## config.mk

```make
export PLATFORM = asap7
export DESIGN_NAME = uart_tx_arbiter
export DESIGN_NICKNAME = d
export VERILOG_FILES = /design/src/rtl/uart_tx_arbiter.sv
export SDC_FILE = /design/constraint.sdc
export NUM_CORES = 1
export LEC_CHECK = 0
export BUFFER_PORTS_ARGS = -buffer_cell BUFx2_ASAP7_75t_R
export CORE_MARGIN = 1.5
export CORE_UTILIZATION = 49
export CORNER = TC
export DETAILED_ROUTE_END_ITERATION = 12
export GPL_ROUTABILITY_DRIVEN = 0
export PLACE_DENSITY = 0.81
export SLEW_MARGIN = 20
export SYNTH_ARGS = -nofsm -noshare
export SYNTH_HDL_FRONTEND = slang
export SYNTH_SLANG_ARGS = --single-unit
```

## constraint.sdc

```tcl
# times in ps, capacitances in fF
create_clock -name clk -period 270 [get_ports clk]
set_input_delay 54 -clock clk [delete_from_list [all_inputs] [get_ports clk]]
set_output_delay 54 -clock clk [all_outputs]
set_load 5 [all_outputs]
```

## src/rtl/uart_tx_arbiter.sv

```systemverilog
// Round-robin arbiter sharing one UART transmitter among NUM_REQ byte streams.
// Define UART_ARB_TIMEOUT_EN to let CAPTURE wait IDLE_TIMEOUT cycles for a slow producer.
module uart_tx_arbiter #(
    parameter int NUM_REQ      = 4,
    parameter int DATA_W       = 8,
    parameter int MAX_BURST    = 4,
    parameter int IDLE_TIMEOUT = 16
) (
    input  logic                      clk,
    input  logic                      rst_n,
    input  logic [NUM_REQ-1:0]        req_valid,
    input  logic [NUM_REQ*DATA_W-1:0] req_data,
    input  logic [NUM_REQ-1:0]        req_last,
    output logic [NUM_REQ-1:0]        req_ready,
    output logic [DATA_W-1:0]         tx_input_data,
    output logic                      tx_input_data_valid,
    input  logic                      tx_output_ready,
    output logic                      tx_en,
    output logic [$clog2(NUM_REQ)-1:0] grant_id,
    output logic                      busy,
    output logic [15:0]               tx_count
);

    localparam int GW = $clog2(NUM_REQ);

    typedef enum logic [1:0] {
        S_IDLE,
        S_CAPTURE,
        S_SEND
    } state_e;

    state_e            state_q, state_d;
    logic [GW-1:0]     rr_ptr_q, rr_ptr_d;
    logic [GW-1:0]     grant_q, grant_d;
    logic [7:0]        beat_q, beat_d;
    logic [15:0]       count_q, count_d;
    logic [DATA_W-1:0] hold_data_q, hold_data_d;
    logic              hold_last_q, hold_last_d;
    logic              tx_en_q;

`ifdef UART_ARB_TIMEOUT_EN
    localparam int TW = $clog2(IDLE_TIMEOUT + 1);
    logic [TW-1:0]     timer_q, timer_d;
`endif

    logic              win_found;
    logic [GW-1:0]     win_idx;
    logic [GW:0]       scan;
    logic              sel_valid;
    logic              sel_last;
    logic [DATA_W-1:0] sel_data;
    logic [GW-1:0]     next_ptr;

    // Rotating priority search; wrap by compare so non-power-of-two counts work.
    always_comb begin
        win_found = 1'b0;
        win_idx   = '0;
        scan      = '0;
        for (int i = 0; i < NUM_REQ; i++) begin
            scan = {1'b0, rr_ptr_q} + (GW+1)'(i);
            if (scan >= (GW+1)'(NUM_REQ)) begin
                scan = scan - (GW+1)'(NUM_REQ);
            end
            if (!win_found && req_valid[scan[GW-1:0]]) begin
                win_found = 1'b1;
                win_idx   = scan[GW-1:0];
            end
        end
    end

    always_comb begin
        sel_valid = 1'b0;
        sel_last  = 1'b0;
        sel_data  = '0;
        req_ready = '0;
        for (int i = 0; i < NUM_REQ; i++) begin
            if (grant_q == GW'(i)) begin
                sel_valid = req_valid[i];
                sel_last  = req_last[i];
                sel_data  = req_data[i*DATA_W +: DATA_W];
                req_ready[i] = (state_q == S_CAPTURE);
            end
        end
    end

    assign next_ptr = (grant_q == GW'(NUM_REQ - 1)) ? '0 : grant_q + GW'(1);

    always_comb begin
        state_d     = state_q;
        rr_ptr_d    = rr_ptr_q;
        grant_d     = grant_q;
        beat_d      = beat_q;
        count_d     = count_q;
        hold_data_d = hold_data_q;
        hold_last_d = hold_last_q;
`ifdef UART_ARB_TIMEOUT_EN
        timer_d     = timer_q;
`endif
        unique case (state_q)
            S_IDLE: begin
                if (win_found) begin
                    grant_d = win_idx;
                    beat_d  = '0;
`ifdef UART_ARB_TIMEOUT_EN
                    timer_d = '0;
`endif
                    state_d = S_CAPTURE;
                end
            end
            S_CAPTURE: begin
                if (sel_valid) begin
                    hold_data_d = sel_data;
                    hold_last_d = sel_last;
                    beat_d      = beat_q + 8'd1;
                    state_d     = S_SEND;
                end else begin
`ifdef UART_ARB_TIMEOUT_EN
                    if (timer_q + TW'(1) == TW'(IDLE_TIMEOUT)) begin
                        rr_ptr_d = next_ptr;
                        state_d  = S_IDLE;
                    end else begin
                        timer_d = timer_q + TW'(1);
                    end
`else
                    rr_ptr_d = next_ptr;
                    state_d  = S_IDLE;
`endif
                end
            end
            S_SEND: begin
                if (tx_output_ready) begin
                    count_d = count_q + 16'd1;
                    if (hold_last_q || beat_q == 8'(MAX_BURST)) begin
                        rr_ptr_d = next_ptr;
                        state_d  = S_IDLE;
                    end else begin
`ifdef UART_ARB_TIMEOUT_EN
                        timer_d = '0;
`endif
                        state_d = S_CAPTURE;
                    end
                end
            end
            default: state_d = S_IDLE;
        endcase
    end

    always_ff @(posedge clk) begin
        if (!rst_n) begin
            state_q     <= S_IDLE;
            rr_ptr_q    <= '0;
            grant_q     <= '0;
            beat_q      <= '0;
            count_q     <= '0;
            hold_data_q <= '0;
            hold_last_q <= 1'b0;
            tx_en_q     <= 1'b0;
`ifdef UART_ARB_TIMEOUT_EN
            timer_q     <= '0;
`endif
        end else begin
            state_q     <= state_d;
            rr_ptr_q    <= rr_ptr_d;
            grant_q     <= grant_d;
            beat_q      <= beat_d;
            count_q     <= count_d;
            hold_data_q <= hold_data_d;
            hold_last_q <= hold_last_d;
            tx_en_q     <= 1'b1;
`ifdef UART_ARB_TIMEOUT_EN
            timer_q     <= timer_d;
`endif
        end
    end

    assign tx_input_data_valid = (state_q == S_SEND);
    assign tx_input_data       = (state_q == S_SEND) ? hold_data_q : '0;
    assign tx_en               = tx_en_q;
    assign grant_id            = grant_q;
    assign busy                = (state_q != S_IDLE);
    assign tx_count            = count_q;

endmodule
```

==> results of run 1 <==
==> registers in the layout, summed over array words and instances, names as in the netlist <==
register	cells
hold_data_q	8
grant_id	2
tx_count	16
state_q	2
beat_q	8
tx_en	1
hold_last_q	1
rr_ptr_q	2
==> cells in the final DEF (no fill, tap or decap), drive strengths merged, types with 3 or more instances in the layout <==
master  count
AND2       11
BUF       125
AO221       3
NOR3        3
OA211      26
NAND2      27
AND3       23
AO21        6
DFFHQN     40
OA21       16
NOR2        9
OR4         8
AND5        3
XNOR2       6
OR2         5
AND4        8
INV        57
OR3        12
AOI211      8
OR5         8
OAI21       5
==> worst paths after layout <==
path | end | slack [ps]
worst max-delay path | tx_count[14]$_SDFFE_PN0P_ | -22
worst max register to register | tx_count[14]$_SDFFE_PN0P_ | -22
worst min register to register | tx_count[14]$_SDFFE_PN0P_ | 56
worst min-delay path | tx_en$_DFF_P_ | 17
==> layout make-up <==
type	instances	share of cell area
clock buffer	7	0.0162
clock inverter	1	0.00214
inverter	56	0.0530
multi-input combinational	194	0.443
sequential	40	0.245
tap	62	0.0380
timing repair buffer	118	0.203
==> synthesized netlist by cell type (2+ instances only) <==
cell and n:
AO221x1 3, NAND2x1 27, XNOR2x2 6, AO21x1 6
OR4x1 8, BUFx2 15, AND5x1 3, OR2x2 5
OAI21x1 5, OR5x1 8, OA211x2 26, AOI211x1 8
INVx1 55, OA21x2 16, AND3x1 22, NOR2x1 9
NOR3x1 3, DFFHQNx1 40, AND4x1 8, OR3x1 12
AND2x2 11, BUFx3 2
==> repair_timing <==
| item | in CTS | in global routing |
|---|---|---|
| endpoints found under the setup margin | 24 | 33 |
| pin swaps | 7 | 9 |
| setup buffers | 7 | 4 |
| hold buffers | 0 | 0 |
| gates cloned | 0 | 1 |
| resized for setup | 17 | 4 |
==> cells by family after synthesis <==
logic type	after synthesis	share of synthesized area
AOI/OAI and AO/OA	69	0.233
xor gates and xnor gates	7	0.0310
buffers and inverters	73	0.104
DFF	40	0.323
and+or+nand+nor	118	0.309
==> layer usage <==
| layer | vias up | GRT usage | wire [um] |
|---|---|---|---|
| M1 | 1280 | - | - |
| M2 | 1599 | 0.139 | 282 |
| M3 | 164 | 0.138 | 379 |
| M4 | 45 | 0.0319 | 82 |
| M5 | 0 | 0.0299 | 47 |
| M6 | 0 | 0 | 0 |
| M7 | - | 0 | 0 |
==> power groups by stage <==
stage | clock network, W | registers [W] | logic (W)
floorplan | 0 | 0.000219 | 0.000162
global placement | 0 | 0.000222 | 0.000205
detailed placement | 0 | 0.000222 | 0.000208
CTS | 0.000114 | 0.000212 | 0.000226
global route | 0.000120 | 0.000214 | 0.000245
finish | 0.000114 | 0.000213 | 0.000235
==> per-stage QoR <==
stage | total power, W | utilization | hold slack [ps]
after floorplan | 0.000381 | - | 43.4
after global placement | 0.000428 | 0.629 | 58.0
after detailed placement | 0.000430 | 0.629 | 57.3
after CTS | 0.000553 | 0.657 | 16.3
after global routing | 0.000578 | 0.666 | 14.5
final | 0.000562 | 0.666 | 16.5
==> worst max-delay path: cells and delay by family, from the launching register on <==
family	cells	cell delay [ps]
AOI/OAI and AO/OA	1	14
DFF	1	62
and+or+nand+nor	3	140
buffers and inverters	4	63
==> qor.yml, run 1 <==
viasPerCell: 6.46
comb_power_share: 0.419
ys_types: 31
syn-mean-instance-area_sq_um: 0.118
synth_area_leaders: "DFFHQNx1, OA211x2, INVx1"
wl_um: 791
dieArea_sq_um: 134
fin_cells: 478
cts_made_buffers: 5
yosys_warnings: 1
regArea_sq_um: 11.7
max_freq_mhz: 3420
syn2layout_area_growth_pct: 31.6
yosysTopAreaCell: "DFFHQNx1"
relSlewSlack: 0.648
p_leak_nw: 46.2
path_max_fanout: 3
route.detailed.drc: 0
clock-sinks: 40
multi_input_area_sq_um: 21.1
start_util: 0.506
num_rows: 31
n_fill_cell: 344
cap_violations: 0
synth_top_area_share: 0.323
crit_arrival_ps: 336
crit_chain: "BUFx3, INVx4, BUFx3, BUFx6f, OR5x1, OR5x1, OR4x1, AOI21x1"
htree_levels: 2
place_area_sq_um: 44.9
ys_ff_latch: 40
hold_class: "in2reg"
worst_path_largest_cell_delay_ps: 62
cts_tree: "done"
r2r_cells: 8
min_from: "rst_n"
num_io_pins: 76
die_x_um: 11.6
hold_viol: 0
design_area_sq_um: 47.6
finalSetupTns_ps: -374
via_count: 3088
dpl.cell_count: 458
holdPathStages: 1
status: "complete, but fails checks"
slowest_stage: "DFFHQNx1"
switching_share: 0.339
routedWlPerCell_um: 1.65
final_nets: 458
drive_gt1_frac: 0.476
grt-ovfl-total: 0
ant_nets: 0
async_flop_share: 0
dr.pass1.iters: 4
dr.first_iter.drc_count: 38
synth_top_flop_cell: "DFFHQNx1"
fin_crit_sh: 1.08
drv_slew: 0
dp_hpwl_um: 619
netlist_area_sq_um: 36.2
pwr-share-seq: 0.378
period_minus_slack_ps: 292
critPathLaunchType: "flop"
clock_path_buffers: 2
synth_cells: 307
coreArea_sq_um: 71.4
tightest_slew_ps: 113
rsz0062_at_grt: "yes"
final-setup-viol-count: 34
switchingPower_w: 0.000190
n_antenna_cell: 0
synth_nets: 350
worst_slack_ps: -22.1
power_frac_clock: 0.203
ys_seq_area_frac: 0.323
grt_pass1_wl_um: 1250
ir_worst_vdd_mv: 3.12
intPower_w: 0.000372
dieHeight_um: 11.6
grt_pass1_vias: 2904
grt_usage: 0.0693
grt_max_degree: 37
r2r-start: "state_q[0]$_SDFFE_PN0P_"
violations: "setup timing"
io_buffers: 75
clock_latency_ps: 57
finClkSkew_ps: 5.82
worstPathRequired_ps: 314
root_buffer: "BUFx2"
power_density_nw_per_um2: 11800
post-place-ws_ps: -5.25
endpoint_kind: "flop"
setup.worst_path.class: "reg2reg"
path_clk_slew_ps: 40
startpoint: "state_q[0]$_SDFFE_PN0P_"
(Power assumes the default switching activity.)
==> run 2, diff against run 1 <==
--- a/config.mk
+++ b/config.mk
@@ -14,3 +14,2 @@
 export PLACE_DENSITY = 0.81
-export SLEW_MARGIN = 20
 export SYNTH_ARGS = -nofsm -noshare
==> constraint.sdc (replaced) <==
# times in ps, capacitances in fF
create_clock -name clk -period 270 [get_ports clk]
set_input_delay 67.5 -clock clk [delete_from_list [all_inputs] [get_ports clk]]
set_output_delay 67.5 -clock clk [all_outputs]
set_load 5 [all_outputs]
==> run 2 against run 1 <==
The run still ends with setup timing unresolved; maximum frequency fell by 4.1%; register-to-register slack hardly changed; clock power fell by 6%; wire length is 9.6% higher; sequential share of layout area is 1.2 points lower; first-iteration DRC count grew 100%; highest routed layer unchanged; count of clock-buffer cells in the layout unchanged; combinational power is 12% higher.
==> qor.yml, run 2 (synthesis gave the netlist of run 1 again) <==
top_usage_layer: "M3"
hold_ws_ps: 30.6  # +14.0 ps
dr.pass1.iters: 4  # unchanged
power_frac_clock: 0.183  # -0.020
via_count: 3231  # +4.6%
die_x_um: 11.6  # unchanged
syn2layout_area_growth_pct: 38.3
dieArea_sq_um: 134  # unchanged
dpl.cell_count: 462  # +0.87%
grtUsagem3: 0.150  # +0.0120
final_nets: 473  # +3.3%
place_area_sq_um: 45.5  # +1.3%
worstPathRequired_ps: 203  # -111 ps
mostFrequentLayoutCells: "BUFx2, BUFx3, INVx1"
tightest_slew_ps: 114  # +1.78 ps
grt_max_degree: 21  # -43%
largest_reg_flops: 16  # unchanged
clock_path_buffers: 2  # unchanged
period_minus_slack_ps: 304  # +12.4 ps
use_m2: 0.148  # +0.00941
route.detailed.drc: 0  # unchanged
htree_levels: 2  # unchanged
route.m4.wl_um: 90  # +9.8%
hold_class: "in2reg"
viasPerCell: 6.55  # +1.4%
clock_latency_ps: 56  # about the same
n_antenna_cell: 0  # unchanged
io_buffers: 75  # unchanged
switching_share: 0.344  # +0.00492
root_buffer: "BUFx2"
fin_util: 0.700  # +0.0339
endpoint_kind: "output port"
ir_worst_vdd_mv: 3.17  # +1.4%
crit_arrival_ps: 237  # -99 ps
final-setup-viol-count: 37  # +8.8%
drv_slew: 0  # unchanged
hold_viol: 0  # unchanged
fin_crit_sh: 1.13  # +0.0458
final_common_cell: "BUFx2"
dr_wl_m3_um: 425  # +12%
routedWlPerCell_um: 1.76  # +6.3%
dp_hpwl_um: 623  # +0.60%
max_freq_mhz: 3280  # -4.1%
grt_pass1_vias: 2912  # +0.28%
intPower_w: 0.000383  # +3.0%
path_clk_slew_ps: 41  # +2 ps
switchingPower_w: 0.000200  # +5.3%
start_util: 0.506  # unchanged
ant_nets: 0  # unchanged
design_area_sq_um: 50.0  # +5.1%
wl_um: 867  # +9.6%
clock-sinks: 40  # unchanged
worst_slack_ps: -34.5  # -12.4 ps
fin_cells: 493  # +3.1%
grtUsagem4: 0.0266  # -0.00532
setup.worst_path.class: "reg2out"
num_rows: 31  # unchanged
grt_pass1_wl_um: 1320  # +5.5%
wirelength_m2_um: 309  # +9.6%
dr.first_iter.drc_count: 76  # +100%
comb_power_share: 0.451  # +0.032
dieHeight_um: 11.6  # unchanged
path_max_fanout: 5  # +2
cap_violations: 0  # unchanged
rsz0062_at_grt: "yes"
pwr-share-seq: 0.367  # -0.011
drive_gt1_frac: 0.508  # +0.0322
cts_made_buffers: 5  # unchanged
num_io_pins: 76  # unchanged
power_density_nw_per_um2: 11700  # -1.2%
status: "complete, but fails checks"
violations: "setup timing"
critPathLaunchType: "flop"
finClkSkew_ps: 7.11  # +1.29 ps
relSlewSlack: 0.642  # -0.00556
grt_usage: 0.0729  # +0.00366
grt-ovfl-total: 0  # unchanged
p_leak_nw: 50.7  # +9.9%
coreArea_sq_um: 71.4  # unchanged
cts_tree: "done"
## run 2: cell count changes in the layout (fill, tap and decap cells not counted)
| cell | previous run | this run |
|---|---|---|
| NOR2x1 | 9 | 7 |
| BUFx10 | 3 | 2 |
| NAND2x1 | 26 | 22 |
| INVx6 | 0 | 1 |
| INVx4 | 1 | 2 |
| BUFx4 | 1 | 2 |
| BUFx6f | 4 | 14 |
| BUFx3 | 41 | 56 |
| BUFx2 | 76 | 64 |
| INVx2 | 2 | 1 |
| BUFx4f | 0 | 2 |
| NAND2x2 | 1 | 5 |
| NOR2x2 | 0 | 2 |
| INVx5 | 1 | 0 |
## run 2: power by group through the flow
| stage | Clock, W | Sequential, W | Combinational, W |
|---|---|---|---|
| 2_1_floorplan | 0 | 0.000219 | 0.000162 |
| 3_3_place_gp | 0 | 0.000222 | 0.000211 |
| 3_5_place_dp | 0 | 0.000222 | 0.000213 |
| 4_1_cts | 0.000106 | 0.000213 | 0.000239 |
| 5_1_grt | 0.000112 | 0.000215 | 0.000273 |
| 6_report | 0.000107 | 0.000214 | 0.000263 |
## run 2: worst max-delay path, stage by stage (launching register included)
cell	delay (ps)
DFFHQNx1	71
BUFx3	29
NAND2x2	16
BUFx6f	24
NOR2x1	12
BUFx3	26
## run 2: final cells by class
type | count | area [sq um]
Multi-Input combinational cell | 194 | 21.4
Sequential cell | 40 | 11.7
Fill cell | 364 | 21.4
Timing Repair Buffer | 133 | 11.8
Tap cell | 62 | 1.81
Clock inverter | 1 | 0.117
Clock buffer | 7 | 0.685
Inverter | 56 | 2.55
## run 2: metrics by stage
step	setup TNS [ps]	total power (W)	setup WS, ps
4_1_cts	-455	0.000558	-29.5
5_1_grt	-952	0.000599	-42.7
6_report	-718	0.000583	-34.5
2_1_floorplan	-38.2	0.000381	-16.6
3_5_place_dp	-221	0.000435	-26.6
3_3_place_gp	-175	0.000432	-24.3
## run 2: routing by layer
layer | vias to the layer above | part of all wire
M6 | 0 | 0
M5 | 0 | 0.047
M7 | - | 0
M1 | 1310 | -
M3 | 225 | 0.49
M4 | 52 | 0.10
M2 | 1644 | 0.36
## run 2: what timing repair did
item / 4_1_cts / 5_1_grt
pin swaps: 10 / 17
gates cloned: 2 / 1
hold endpoints to repair: 0 / 0
resized for setup: 35 / 19
setup endpoints to repair: 18 / 43
setup buffers: 11 / 9
hold buffers: 0 / 0
## run 2: path summary, 6_finish.rpt
kind	start	cells past startpoint	end	slack [ps]
setup reg to reg	grant_id[0]$_SDFFE_PN0P_	8	hold_data_q[2]$_SDFFE_PN0P_	-22
setup / recovery	state_q[0]$_SDFFE_PN0P_	5	tx_input_data[7]	-34
hold reg to reg	tx_count[14]$_SDFFE_PN0P_	1	tx_count[14]$_SDFFE_PN0P_	57
hold / removal	rst_n	1	tx_en$_DFF_P_	31
==> run 3, diff against run 2 <==
==> constraint.sdc (replaced) <==
# times in ps, capacitances in fF
create_clock -name clk -period 270 [get_ports clk]
set_input_delay 40.5 -clock clk [delete_from_list [all_inputs] [get_ports clk]]
set_output_delay 40.5 -clock clk [all_outputs]
set_load 5 [all_outputs]
==> run 3 against run 2 <==
Non-clock buffer count shrank 19; core utilization decreased by 3.5 points; critical path depth increased by 2; power fell by 7.4%; largest cell class unchanged; the run still ends with setup timing unresolved.
==> qor.yml, run 3 (synthesis gave the netlist of run 1 again) <==
n_fill_cell: 396  # +8.8%
via_count: 3080  # -4.7%
finClkSkew_ps: 7.87  # +0.762 ps
hold_viol: 0  # unchanged
num_io_pins: 76  # unchanged
final_common_cell: "BUFx2"
grt_usage: 0.0722  # -0.000774
drive_gt1_frac: 0.481  # -0.0275
largest_reg_flops: 16  # unchanged
violations: "setup timing"
fin_crit_sh: 1.04  # -0.0906
hold_ws_ps: 11.8  # -18.8 ps
rrSetupSlack_ps: -10  # +12 ps
grt_pass1_wl_um: 1310  # -0.30%
dp_hpwl_um: 620  # -0.43%
start_util: 0.506  # unchanged
ir_worst_vdd_mv: 3.04  # -4.1%
rsz0062_at_grt: "yes"
drv_slew: 0  # unchanged
dr.pass1.iters: 4  # unchanged
r2r-end: "hold_data_q[3]$_SDFFE_PN0P_"
dr.first_iter.drc_count: 83  # +9.2%
num_rows: 31  # unchanged
syn2layout_area_growth_pct: 31.3
ant_nets: 0  # unchanged
endpoint_kind: "flop"
p_leak_nw: 46.8  # -7.8%
power_density_nw_per_um2: 11400  # -2.5%
fin_util: 0.665  # -0.0353
grt_max_degree: 36  # +71%
relSlewSlack: 0.642  # about the same
hold_class: "in2reg"
final_nets: 454  # -4.0%
intPower_w: 0.000348  # -9.0%
cts_tree: "done"
status: "complete, but fails checks"
worst_slack_ps: -9.98  # +24.5 ps
final-setup-viol-count: 27  # -27%
dieHeight_um: 11.6  # unchanged
root_buffer: "BUFx2"
path_clk_slew_ps: 45  # +4 ps
viasPerCell: 6.50  # -0.85%
r2r_cells: 7  # -1
setup.worst_path.class: "reg2reg"
wl_um: 789  # -9.0%
grt-ovfl-total: 0  # unchanged
die_x_um: 11.6  # unchanged
path_max_fanout: 7  # +2
r2r-start: "grant_id[0]$_SDFFE_PN0P_"
cts_made_buffers: 5  # unchanged
n_antenna_cell: 0  # unchanged
routedWlPerCell_um: 1.66  # -5.3%
cap_violations: 0  # unchanged
coreArea_sq_um: 71.4  # unchanged
period_minus_slack_ps: 280  # -24.5 ps
finalSetupTns_ps: -131  # +587 ps
clock_path_buffers: 2  # unchanged
pwr-share-seq: 0.396  # +0.029
grt_pass1_vias: 2959  # +1.6%
crit_arrival_ps: 318  # +81 ps
comb_power_share: 0.434  # -0.017
dieArea_sq_um: 134  # unchanged
power_frac_clock: 0.170  # -0.013
critPathLaunchType: "flop"
clock-sinks: 40  # unchanged
route.detailed.drc: 0  # unchanged
switchingPower_w: 0.000192  # -4.4%
htree_levels: 2  # unchanged
io_buffers: 75  # unchanged
max_freq_mhz: 3570  # +8.7%
cp-endpoint: "hold_data_q[3]$_SDFFE_PN0P_"
startpoint: "grant_id[0]$_SDFFE_PN0P_"
clock_latency_ps: 57  # about the same
tightest_slew_ps: 115  # +0.163 ps
mostFrequentLayoutCells: "BUFx2, INVx1, BUFx3"
switching_share: 0.355  # +0.0112
worstPathRequired_ps: 308  # +105 ps
run 3: final cells by class:
class / count / area (sq um) / area share
clock buffer: 6 / 0.481 / 0.0101
multi-input combinational: 194 / 21.2 / 0.446
tap: 62 / 1.81 / 0.0381
timing repair buffer: 114 / 9.62 / 0.203
inverter: 56 / 2.57 / 0.0540
sequential: 40 / 11.7 / 0.246
clock inverter: 2 / 0.175 / 0.00368
run 3: worst min path at each step:
| stage | to | depth (start not counted) | slack (ps) | startpoint |
|---|---|---|---|---|
| after floorplan | tx_en$_DFF_P_ | 0 | 30 | rst_n |
| after global placement | tx_count[14]$_SDFFE_PN0P_ | 1 | 58 | tx_count[14]$_SDFFE_PN0P_ |
| after global routing | tx_en$_DFF_P_ | 1 | 10 | rst_n |
| after detailed placement | tx_count[14]$_SDFFE_PN0P_ | 1 | 59 | tx_count[14]$_SDFFE_PN0P_ |
| after CTS | tx_en$_DFF_P_ | 1 | 10 | rst_n |
| final | grant_id[1]$_SDFFE_PN0P_ | 3 | 12 | req_valid[1] |
run 3: per-stage QoR:
stage | setup WS [ps] | power (W) | cells | instance area, sq um
2_1_floorplan | -16.6 | 0.000381 | 307 | 36.2
3_3_place_gp | 3.32 | 0.000424 | 453 | 44.6
3_5_place_dp | -1.11 | 0.000427 | 453 | 44.6
4_1_cts | -8.16 | 0.000535 | 472 | 47.1
5_1_grt | -15.3 | 0.000557 | 474 | 47.5
6_report | -9.98 | 0.000540 | 474 | 47.5
run 3: metal layers:
metal | global-route usage | vias up | routed length, um
M1 | - | 1272 | -
M5 | 0.0253 | 0 | 43
M6 | 0 | 0 | 0
M2 | 0.147 | 1585 | 278
M4 | 0.0313 | 46 | 85
M7 | 0 | - | 0
M3 | 0.147 | 177 | 382
run 3: power groups by stage:
stage,clock network [W],registers [W],logic (W)
finish,0.0000919,0.000214,0.000234
global route,0.0000973,0.000215,0.000245
CTS,0.0000923,0.000214,0.000229
detailed placement,0,0.000223,0.000204
global placement,0,0.000223,0.000202
floorplan,0,0.000219,0.000162
run 3: repair_timing:
| item | in CTS | in global routing |
|---|---|---|
| cloned | 1 | 0 |
| pin swaps | 6 | 11 |
| setup buffers | 10 | 2 |
| hold buffers | 0 | 0 |
| resized for setup | 36 | 5 |
| setup endpoints to repair | 29 | 30 |
run 3: worst max-delay path, cell delays in order, from the launching register on:
cell and delay, ps:
DFFHQNx2 74, BUFx6f 25, NAND2x1 9, OA211x2 42, BUFx3 23, OR3x1 40, BUFx6f 27, AOI211x1 16
